==> src/rtl/zip_reduce_n_pkg.sv <==
// Shared encodings for the N-stream zip/reduce block: reduction modes, FSM states
// and a constant-safe ceil(log2) helper.
package zip_reduce_n_pkg;

    typedef enum logic [1:0] {
        MODE_ADD_WRAP = 2'd0,
        MODE_ADD_SAT  = 2'd1,
        MODE_MIN      = 2'd2,
        MODE_MAX      = 2'd3
    } mode_e;

    typedef enum logic [1:0] {
        ST_IDLE  = 2'd0,
        ST_RUN   = 2'd1,
        ST_DRAIN = 2'd2
    } state_e;

    function automatic int clog2(input int v);
        int r;
        r = 0;
        for (int i = 0; i < 31; i++) begin
            if ((1 << r) < v) r = r + 1;
        end
        return r;
    endfunction

endpackage

==> src/rtl/zip_reduce_n_stream_fifo.sv <==
// Registered synchronous FIFO for one input stream; pointers carry an extra wrap
// bit so full/empty come straight from the pointers (DEPTH must be a power of 2).
module stream_fifo
    import zip_reduce_n_pkg::*;
#(
    parameter int W     = 8,
    parameter int DEPTH = 4
) (
    input  logic         clk,
    input  logic         nrst,
    input  logic         push_valid,
    input  logic [W-1:0] data_in,
    output logic         push_ready,
    input  logic         pop,
    output logic [W-1:0] data_out,
    output logic         empty
);

    localparam int AW = clog2(DEPTH);

    logic [W-1:0] mem [DEPTH];
    logic [AW:0]  wr_ptr;
    logic [AW:0]  rd_ptr;
    logic         full;
    logic         push;

    assign empty      = (wr_ptr == rd_ptr);
    assign full       = (wr_ptr[AW] != rd_ptr[AW]) && (wr_ptr[AW-1:0] == rd_ptr[AW-1:0]);
    // Readiness depends on occupancy only, so a same-cycle pop never frees a slot.
    assign push_ready = !full;
    assign push       = push_valid && !full;
    assign data_out   = mem[rd_ptr[AW-1:0]];

    always_ff @(posedge clk or negedge nrst) begin
        if (!nrst) begin
            wr_ptr <= '0;
            rd_ptr <= '0;
        end else begin
            if (push)          wr_ptr <= wr_ptr + 1'b1;
            if (pop && !empty) rd_ptr <= rd_ptr + 1'b1;
        end
    end

    always_ff @(posedge clk) begin
        if (push) mem[wr_ptr[AW-1:0]] <= data_in;
    end

endmodule

==> src/rtl/zip_reduce_n.sv <==
// Joins N valid/ready streams elementwise through per-stream FIFOs and reduces each
// joined set (wrap add, saturating add, signed min/max) into a registered result.
module zip_reduce_n
    import zip_reduce_n_pkg::*;
#(
    parameter int N     = 3,
    parameter int W     = 8,
    parameter int DEPTH = 4,
    parameter int CNT_W = 16
) (
    input  logic             clk,
    input  logic             nrst,
    input  logic             in_valid,
    output logic             in_ready,
    input  logic [1:0]       mode,
    input  logic [CNT_W-1:0] len,
    output logic             out_valid,
    input  logic             out_ready,
    input  logic [N*W-1:0]   sIn,
    input  logic [N-1:0]     sIn_valid,
    output logic [N-1:0]     sIn_ready,
    output logic [W-1:0]     sOut,
    output logic             sOut_valid,
    input  logic             sOut_ready
);

    localparam int SUM_W = W + clog2(N);
    localparam logic signed [SUM_W-1:0] SAT_HI = {{(SUM_W-W+1){1'b0}}, {(W-1){1'b1}}};
    localparam logic signed [SUM_W-1:0] SAT_LO = {{(SUM_W-W+1){1'b1}}, {(W-1){1'b0}}};

    state_e                   state;
    mode_e                    mode_q;
    logic [CNT_W-1:0]         len_q;
    logic [CNT_W-1:0]         count;
    logic [N-1:0]             empty_v;
    logic signed [W-1:0]      head [N];
    logic                     fire;
    logic signed [SUM_W-1:0]  sum_p0;
    logic signed [W-1:0]      min_p0;
    logic signed [W-1:0]      max_p0;
    logic signed [W-1:0]      red_p0;
    logic                     unused_out_ready;

    assign unused_out_ready = out_ready;

    function automatic logic signed [W-1:0] sat_w(input logic signed [SUM_W-1:0] s);
        if (s > SAT_HI)      return SAT_HI[W-1:0];
        else if (s < SAT_LO) return SAT_LO[W-1:0];
        else                 return s[W-1:0];
    endfunction

    for (genvar g = 0; g < N; g++) begin : g_fifo
        stream_fifo #(.W(W), .DEPTH(DEPTH)) u_fifo (
            .clk        (clk),
            .nrst       (nrst),
            .push_valid (sIn_valid[g]),
            .data_in    (sIn[g*W +: W]),
            .push_ready (sIn_ready[g]),
            .pop        (fire),
            .data_out   (head[g]),
            .empty      (empty_v[g])
        );
    end

    assign in_ready = (state == ST_IDLE);
    assign fire     = (state == ST_RUN) && !(|empty_v) && (!sOut_valid || sOut_ready);

    // Stage p0: combinational reduce of the FIFO heads, registered into sOut on fire
    always_comb begin
        sum_p0 = '0;
        min_p0 = head[0];
        max_p0 = head[0];
        for (int i = 0; i < N; i++) begin
            sum_p0 = sum_p0 + SUM_W'(head[i]);
            if (head[i] < min_p0) min_p0 = head[i];
            if (head[i] > max_p0) max_p0 = head[i];
        end
        case (mode_q)
            MODE_ADD_WRAP: red_p0 = sum_p0[W-1:0];
            MODE_ADD_SAT:  red_p0 = sat_w(sum_p0);
            MODE_MIN:      red_p0 = min_p0;
            default:       red_p0 = max_p0;
        endcase
    end

    always_ff @(posedge clk or negedge nrst) begin
        if (!nrst) begin
            state      <= ST_IDLE;
            mode_q     <= MODE_ADD_WRAP;
            len_q      <= '0;
            count      <= '0;
            sOut       <= '0;
            sOut_valid <= 1'b0;
            out_valid  <= 1'b0;
        end else begin
            out_valid <= 1'b0;
            if (fire) begin
                sOut       <= red_p0;
                sOut_valid <= 1'b1;
            end else if (sOut_ready) begin
                sOut_valid <= 1'b0;
            end
            case (state)
                ST_IDLE: begin
                    if (in_valid) begin
                        state  <= ST_RUN;
                        mode_q <= mode_e'(mode);
                        len_q  <= len;
                        count  <= '0;
                    end
                end
                ST_RUN: begin
                    if (fire) begin
                        count <= count + CNT_W'(1);
                        // len==0 means unbounded: never leaves RUN
                        if (len_q != '0 && count == len_q - CNT_W'(1)) state <= ST_DRAIN;
                    end
                end
                ST_DRAIN: begin
                    if (sOut_valid && sOut_ready) begin
                        state     <= ST_IDLE;
                        out_valid <= 1'b1;
                    end
                end
                default: state <= ST_IDLE;
            endcase
        end
    end

endmodule

==> config.mk <==
export PLATFORM = ihp-sg13g2
export DESIGN_NAME = zip_reduce_n
export DESIGN_NICKNAME = d
export VERILOG_FILES = /design/src/rtl/zip_reduce_n_pkg.sv /design/src/rtl/zip_reduce_n_stream_fifo.sv /design/src/rtl/zip_reduce_n.sv
export SDC_FILE = /design/constraint.sdc
export NUM_CORES = 1
export LEC_CHECK = 0
export BUFFER_PORTS_ARGS = -buffer_cell sg13g2_buf_2
export CORE_MARGIN = 24
export CORE_UTILIZATION = 60
export DETAILED_ROUTE_END_ITERATION = 16
export PLACE_DENSITY = 0.82
export SLEW_MARGIN = 20
export SYNTH_ARGS = -nofsm -noshare
export SYNTH_HDL_FRONTEND = slang
export SYNTH_SLANG_ARGS = --single-unit
==> constraint.sdc <==
create_clock -name clk -period 3.3 [get_ports clk]
set_input_delay 0.165 -clock clk [delete_from_list [all_inputs] [get_ports clk]]
set_output_delay 0.165 -clock clk [all_outputs]
set_load 0.01 [all_outputs]
==> results.ini, run 1 <==
[run_status]
outcome=finished, violations left
failed_checks=max-fanout violations

[sta]
setup_tns_ps=0
maxSlewViolCount=0
fin_crit_ps=3080
drv_fanout=1
tightest_slew_ps=848
slew_headroom_pct=66.2
rsz0062_at_grt=false
max_clock_freq_mhz=325
period_share_pct=93.2
hold_viol=0
setup_viol=0
skew_ps=10.0

[worst_hold_path]
hp-class=in -> reg

[yosys]
synth_commonest_cells=dfrbpq_1, mux2_1, nand2_1, nor2_1, o21ai_1
netlist_area_um2=17800
yosysWarnings=1
synth_cells=966
synth.ff_latch_count=160
seq_area_frac_synth_pct=44.1
syn_avg_cell_area_um2=18.4
ys.flop_type=dfrbpq_1
synth_top_area_share_pct=44.1
synth_largest_area_cell=dfrbpq_1
synthTopCellsByArea=dfrbpq_1, mux2_1, mux4_1
synthDistinctLibCells=39
yosysMostFrequentCell=dfrbpq_1

[critical_path]
path_class=reg -> reg
path_cells=buf_1, mux4_1, inv_2, a22oi_1, a21oi_1, a22oi_1, mux2_1, o21ai_1, nor3_1, a221oi_1, buf_1, buf_1, or3_1, and4_1, a22oi_1
worstPathRequired_ps=3540
cpPeakStageDelay_ps=420
critPathMaxFanout=8
worstSetupEndpointType=register
crit_arrival_ps=3320
worst_setup_path_start_kind=register
critPathSlowestCell=a22oi_1

[global_routing]
antenna_found_initial=0
grt_max_degree=17
grt_overflow=0
grt_usage_pct=8.95
grt_pass1_wl_um=51100
grt_pass1_vias=7764

[floorplanning]
ios=64
start_util_pct=62.2
core_um2=28600
tapCellCount=0
num_rows=44
die_area_um2=48400
die_y_um=220
die_w_um=220

[placement]
port_buffers=62
dp_hpwl_um=23000
place_congestion=0.499

[final_layout]
diodes=0
fillers=1166
multiInputGateArea_um2=8680
fin_nets=1254
layout-drive-gt1-share_pct=10.8
layout-area-overhead-vs-synth_pct=16.8
seq_area_um2=7840

[clocking]
cts-root-buf=buf_8
cts_buffers=49
h-tree-depth=5
cts_tree=built
cts_buffer_depth=3
clkTransAtPathRegs_ps=30
clock-sinks=160
clk_latency_ps=370

[route]
drtPass1Iterations=5
drc_errors=0
wl_metal4_um=1630
routed-via-count=7621
wl_per_cell_um=26.8
metal3WireLength_um=13700
drt_iter0_markers=502
ant_nets=0
viasPerCell=6.34
wirelength_um=32200
wl_metal2_um=16900

[run]
drv_cap=0

what timing repair did:
| action | CTS | global route |
|---|---|---|
| endpoints found under the setup margin | 0 | 4 |
| endpoints found under the hold margin | 75 | 17 |
| hold buffers | 37 | 8 |
| setup buffers | 0 | 2 |
| gates resized for setup | 0 | 0 |
registers in the layout (all words and copies together), names as in the netlist:
register	count
count	16
g_fifo.u_fifo.mem	96
g_fifo.u_fifo.rd_ptr	9
g_fifo.u_fifo.wr_ptr	9
len_q	16
mode_q	2
out_valid	1
sOut	8
sOut_valid	1
state	2
worst paths after layout:
check                                      startpoint                         end  slack, ps  cells past startpoint
setup reg to reg           g_fifo[1].u_fifo.rd_ptr[0]                     sOut[3]        220                     15
max in group asynchronous                        nrst                     sOut[1]       2430                      4
setup / recovery           g_fifo[1].u_fifo.rd_ptr[0]                     sOut[3]        220                     15
hold reg to reg            g_fifo[1].u_fifo.rd_ptr[2]  g_fifo[1].u_fifo.rd_ptr[2]        290                      1
min in group asynchronous                        nrst  g_fifo[1].u_fifo.wr_ptr[1]         40                      1
hold / removal                           sIn_valid[0]  g_fifo[0].u_fifo.wr_ptr[0]         30                      3
final cells by class:
cell class	instances	area share (%)
Clock buffer	49	7.25
Sequential cell	160	37.8
Timing Repair Buffer	183	9.03
Inverter	27	0.743
Multi-Input combinational cell	687	41.8
Tie cell	96	3.36
cell families after synthesis:
logic type,count (synthesis),synth area share [%]
simple gates,315,15.7
mux,165,19.5
flops,160,44.1
compound gates,138,7.97
buf+inv,118,6.98
xor+xnor,69,5.64
other cells,1,0.0408
metrics by stage:
step | setup slack (ps) | std cells | hold slack [ps] | util [%] | cell area (um^2)
2_1_floorplan | 832 | 1061 | 256 | - | 18500
3_3_place_gp | 193 | 1106 | 279 | 64.7 | 18500
3_5_place_dp | 149 | 1106 | 285 | 64.7 | 18500
4_1_cts | 107 | 1192 | 1.68 | 72.1 | 20600
5_1_grt | 7.41 | 1202 | 15.9 | 72.6 | 20800
6_report | 224 | 1202 | 28.1 | 72.6 | 20800
placed cells by master (no fill, tap or decap):
master	instances
or2_2	1
or2_1	12
and4_1	6
dlygate4sd3_1	45
tiehi	96
nor4_1	12
a21o_1	6
inv_1	23
xor2_1	31
mux2_1	141
buf_2	67
or4_1	4
buf_16	16
mux4_1	24
a221oi_1	14
nand2_1	69
nor3_1	19
nor4_2	1
buf_8	34
and3_1	7
o21ai_1	60
nand3b_1	7
nand3_1	35
nor2b_1	14
or3_1	4
dfrbpq_1	160
a21oi_1	33
buf_1	70
nor2_2	1
nor2_1	67
xnor2_1	38
and2_1	17
nand4_1	13
a22oi_1	19
a21o_2	1
nand2b_1	26
a21oi_2	5
inv_2	4
routing by layer:
metal	global-route usage (%)	part of all wire, %	up-vias
Metal1	-	-	3920
Metal2	22.6	52	3443
Metal3	13.8	43	258
Metal4	0.364	5.1	0
Metal5	0	0	-
worst max-delay path, delay by kind of cell, from the launching register on:
kind                   cells  cell delay, ps
buffers and inverters      4             690
AOI/OAI and AO/OA          6             970
DFF                        1             380
and+or+nand+nor            3             340
muxes                      2             580
Power of run 1 is not shown: default switching activity piles up to over one toggle a cycle in this logic, so the estimate is an artifact.
==> inputs of run 2 (changes only) <==
--- a/config.mk
+++ b/config.mk
@@ -5,11 +5,11 @@
 export SDC_FILE = /design/constraint.sdc
 export NUM_CORES = 1
 export LEC_CHECK = 0
-export BUFFER_PORTS_ARGS = -buffer_cell sg13g2_buf_2
 export CORE_MARGIN = 24
 export CORE_UTILIZATION = 60
 export DETAILED_ROUTE_END_ITERATION = 16
-export PLACE_DENSITY = 0.82
+export DONT_BUFFER_PORTS = 1
+export PLACE_DENSITY = 0.79
 export SLEW_MARGIN = 20
 export SYNTH_ARGS = -nofsm -noshare
 export SYNTH_HDL_FRONTEND = slang
==> run 2 against run 1 <==
Effect of this change: the run still ends with max-fanout violations unresolved; sequential share of layout area is 1.0 points higher; worst hold slack better by 1.3 ps; utilization is 1.9 points lower; cell count is 5.5% lower; register-to-register slack got worse by 30 ps.
==> results.ini, run 2 (synthesis results as in run 1) <==
[run_status]
outcome=finished, violations left
failed_checks=max-fanout violations

[critical_path]
crit_arrival_ps=3350
path_class=reg -> reg
worstSetupEndpointType=register
worstRegToRegCells=15
worst_setup_path_start_kind=register
critPathMaxFanout=7
worstPathRequired_ps=3540

[clocking]
clk_latency_ps=370
cts-root-buf=buf_8
cts_tree=built
clkTransAtPathRegs_ps=30
clock-sinks=160
cts_buffers=49
cts_setup_buffers=0
h-tree-depth=5
cts_buffer_depth=3

[route]
drt_iter0_markers=427
viasPerCell=6.43
ant_nets=0
wl_per_cell_um=27.8
routed-via-count=7308
drtPass1Iterations=4
drc_errors=0
wirelength_um=31600

[sta]
max_clock_freq_mhz=322
rsz0062_at_grt=false
drv_fanout=1
setup_viol=0
fin_crit_ps=3100
slew_headroom_pct=67.4
setup_tns_ps=0
skew_ps=6.74
tightest_slew_ps=818
period_share_pct=94.0
maxSlewViolCount=0
hold_viol=0

[global_routing]
grt_usage_pct=8.72
grt_overflow=0
grt_max_degree=46
antenna_found_initial=0
grt_pass1_wl_um=49200
grt_pass1_vias=7387

[placement]
dp_hpwl_um=22500
place_congestion=0.494
port_buffers=0

[final_layout]
final_cell_mix=dfrbpq_1, mux2_1, tiehi
final_common_cell=dfrbpq_1
largest_reg_flops=96
layout-area-overhead-vs-synth_pct=13.7
layout-drive-gt1-share_pct=5.81
fin_nets=1188
diodes=0

[floorplanning]
die_area_um2=48400
core_um2=28600
start_util_pct=62.2
num_rows=44
die_y_um=220
ios=64
tapCellCount=0
die_w_um=220

[run]
drv_cap=0

[worst_hold_path]
whs_path_depth=3
hp-class=in -> reg

[run 2: critical path, cell delays in order, from the launching register on]
cell and delay (ps):
dfrbpq_1 280, buf_4 200, mux4_1 320, nor2b_1 100, a221oi_1 190, a21oi_1 130
a221oi_1 190, buf_1 230, mux2_1 230, nor2_1 90, nor2_1 60, a221oi_1 330
buf_1 240, or3_1 130, and4_1 170, a22oi_1 60
[run 2: layout make-up]
class                           instances  area, um^2
Clock buffer                           49        1500
Fill cell                            1221        8380
Inverter                               27         154
Multi-Input combinational cell        687        8680
Sequential cell                       160        7840
Tie cell                               96         697
Timing Repair Buffer                  117        1320
[run 2: routing by layer]
metal	track usage [%]	wire, um	vias to the layer above
Metal1	-	-	3783
Metal2	22.0	17000	3371
Metal3	13.7	13700	148
Metal4	0.109	801	6
Metal5	0	56	-
[run 2: metrics by stage]
step                      hold slack (ps)  utilization [%]  worst slack, ps  area, um^2  cells
after detailed placement              268             62.3              307       17800   1027
after CTS                            3.36             70.4              267       20100   1125
final                                29.3             70.7              197       20200   1136
after floorplan                       256                -              832       18500   1061
after global routing                 28.6             70.7             13.4       20200   1136
after global placement                262             62.3              400       17800   1027
[run 2: path summary, 6_finish.rpt]
check / from / endpoint / slack, ps
max: g_fifo[0].u_fifo.rd_ptr[0] / sOut[3] / 200
min: sIn_valid[2] / g_fifo[2].u_fifo.wr_ptr[1] / 30
max reg2reg: g_fifo[0].u_fifo.rd_ptr[0] / sOut[3] / 200
min reg2reg: g_fifo[0].u_fifo.rd_ptr[2] / g_fifo[0].u_fifo.rd_ptr[2] / 290
max in group asynchronous: nrst / len_q[15] / 2100
min in group asynchronous: nrst / g_fifo[2].u_fifo.wr_ptr[1] / 490
[run 2: what timing repair did]
| item | in CTS | in global routing |
|---|---|---|
| hold buffers | 49 | 0 |
| resized for setup | 0 | 0 |
| hold endpoints to repair | 167 | 0 |
Power of run 2 is left out for the same reason.
==> inputs of run 3 (changes only) <==
--- a/config.mk
+++ b/config.mk
@@ -5,8 +5,10 @@
 export SDC_FILE = /design/constraint.sdc
 export NUM_CORES = 1
 export LEC_CHECK = 0
+export ABC_CLOCK_PERIOD_IN_PS = 3300
 export CORE_MARGIN = 24
 export CORE_UTILIZATION = 60
+export CTS_BUF_LIST = sg13g2_buf_8
 export DETAILED_ROUTE_END_ITERATION = 16
 export DONT_BUFFER_PORTS = 1
 export PLACE_DENSITY = 0.79
==> run 3 against run 2 <==
Effect of this change: the flow finishes with violations (negative hold slack, max-fanout violations); die area did not move; worst hold slack worse by 56 ps; sequential share of layout area is 0.87 points higher; maximum frequency up 1.6%; critical path type unchanged.
==> results.ini, run 3 (synthesis results as in run 1) <==
[run_status]
outcome=finished, violations left
failed_checks=negative hold slack, max-fanout violations

[sta]
fin_hold_ws_ps=-26.6
slew_headroom_pct=67.3
maxSlewViolCount=0
setup_viol=0
fin_crit_ps=3050
rsz0062_at_grt=false
setup_tns_ps=0
max_clock_freq_mhz=327
skew_ps=11.3
hold_viol=15
drv_fanout=1
period_share_pct=92.6
tightest_slew_ps=820

[route]
routed-via-count=7225
drtPass1Iterations=4
wirelength_um=30800
drc_errors=0
drt_iter0_markers=404
viasPerCell=6.43
wl_per_cell_um=27.4
ant_nets=0

[floorplanning]
start_util_pct=62.2
die_w_um=220
tapCellCount=0
die_y_um=220
die_area_um2=48400
num_rows=44
core_um2=28600
ios=64

[final_layout]
layout-area-overhead-vs-synth_pct=11.2
final_cell_mix=dfrbpq_1, mux2_1, tiehi
fillers=1271
largest_reg_flops=96
final_core_util_pct=69.1
fin_nets=1176
final_common_cell=dfrbpq_1
fin_area_um2=19800
diodes=0
layout-drive-gt1-share_pct=5.87

[critical_path]
worst_setup_path_start_kind=register
critPathMaxFanout=7
path_class=reg -> reg
worstPathRequired_ps=3480
worstSetupEndpointType=register
crit_arrival_ps=3240

[clocking]
cts_tree=built
cts-root-buf=buf_8
clock-sinks=160
cts_buffers=49
clkTransAtPathRegs_ps=30
clk_latency_ps=310
cts_setup_buffers=0
h-tree-depth=5
cts_buffer_depth=3

[global_routing]
grt_usage_pct=8.61
grt_max_degree=60
grt_pass1_wl_um=48700
grtUsagemetal4_pct=0
metal3_usage_pct=13.8
grt_pass1_vias=7343
busiest_layer=Metal2
antenna_found_initial=0
metal2_usage_pct=21.5
grt_overflow=0

[placement]
place_area_um2=17800
place_congestion=0.494
dp_hpwl_um=22500
port_buffers=0

[worst_hold_path]
hp-class=in -> async

[run]
drv_cap=0

## run 3: metrics by stage
step | worst slack [ps] | instances | hold slack [ps]
after global routing | 49.7 | 1124 | 9.94
after global placement | 400 | 1027 | 262
after floorplan | 832 | 1061 | 256
after CTS | 300 | 1124 | 13.9
after detailed placement | 307 | 1027 | 268
final | 246 | 1124 | -26.6
## run 3: timing repair
action / CTS / global route
endpoints found under the setup margin: 0 / 0
hold endpoints to repair: 126 / 0
hold buffers: 48 / 0
gates resized for setup: 0 / 0
## run 3: final cells by class
cell class / instances / area, um^2 / share of cell area, %
tie cells: 96 / 697 / 3.53
multi-input cells: 687 / 8680 / 44.0
flip-flops and latches: 160 / 7840 / 39.7
clock buffers: 49 / 1160 / 5.85
inverters: 27 / 154 / 0.781
repair buffers: 105 / 1220 / 6.20
## run 3: layer usage
metal | wire length, um | share of wire (%) | vias up
Metal1 | - | - | 3759
Metal5 | 0 | 0 | -
Metal3 | 13500 | 44 | 118
Metal2 | 16600 | 54 | 3348
Metal4 | 654 | 2.1 | 0
## run 3: worst paths after layout
check	depth (start not counted)	start	endpoint	slack (ps)
worst min register to register	1	g_fifo[2].u_fifo.wr_ptr[2]	g_fifo[2].u_fifo.wr_ptr[2]	290
max in group asynchronous	1	nrst	g_fifo[2].u_fifo.rd_ptr[0]	2770
worst max register to register	15	g_fifo[0].u_fifo.rd_ptr[0]	sOut[3]	250
worst min-delay path	0	nrst	g_fifo[1].u_fifo.wr_ptr[1]	-30
min in group clk	3	in_valid	count[0]	50
worst max-delay path	15	g_fifo[0].u_fifo.rd_ptr[0]	sOut[3]	250
## run 3: worst max-delay path, cell delays in order (launching register included)
cell,delay (ps)
dfrbpq_1,280
buf_4,200
mux4_1,330
nor2b_1,100
a221oi_1,190
a21oi_1,130
a221oi_1,190
buf_1,230
mux2_1,240
nor2_1,90
nor2_1,60
a221oi_1,330
buf_1,230
or3_1,130
and4_1,160
a22oi_1,50
Power of run 3 is left out for the same reason.
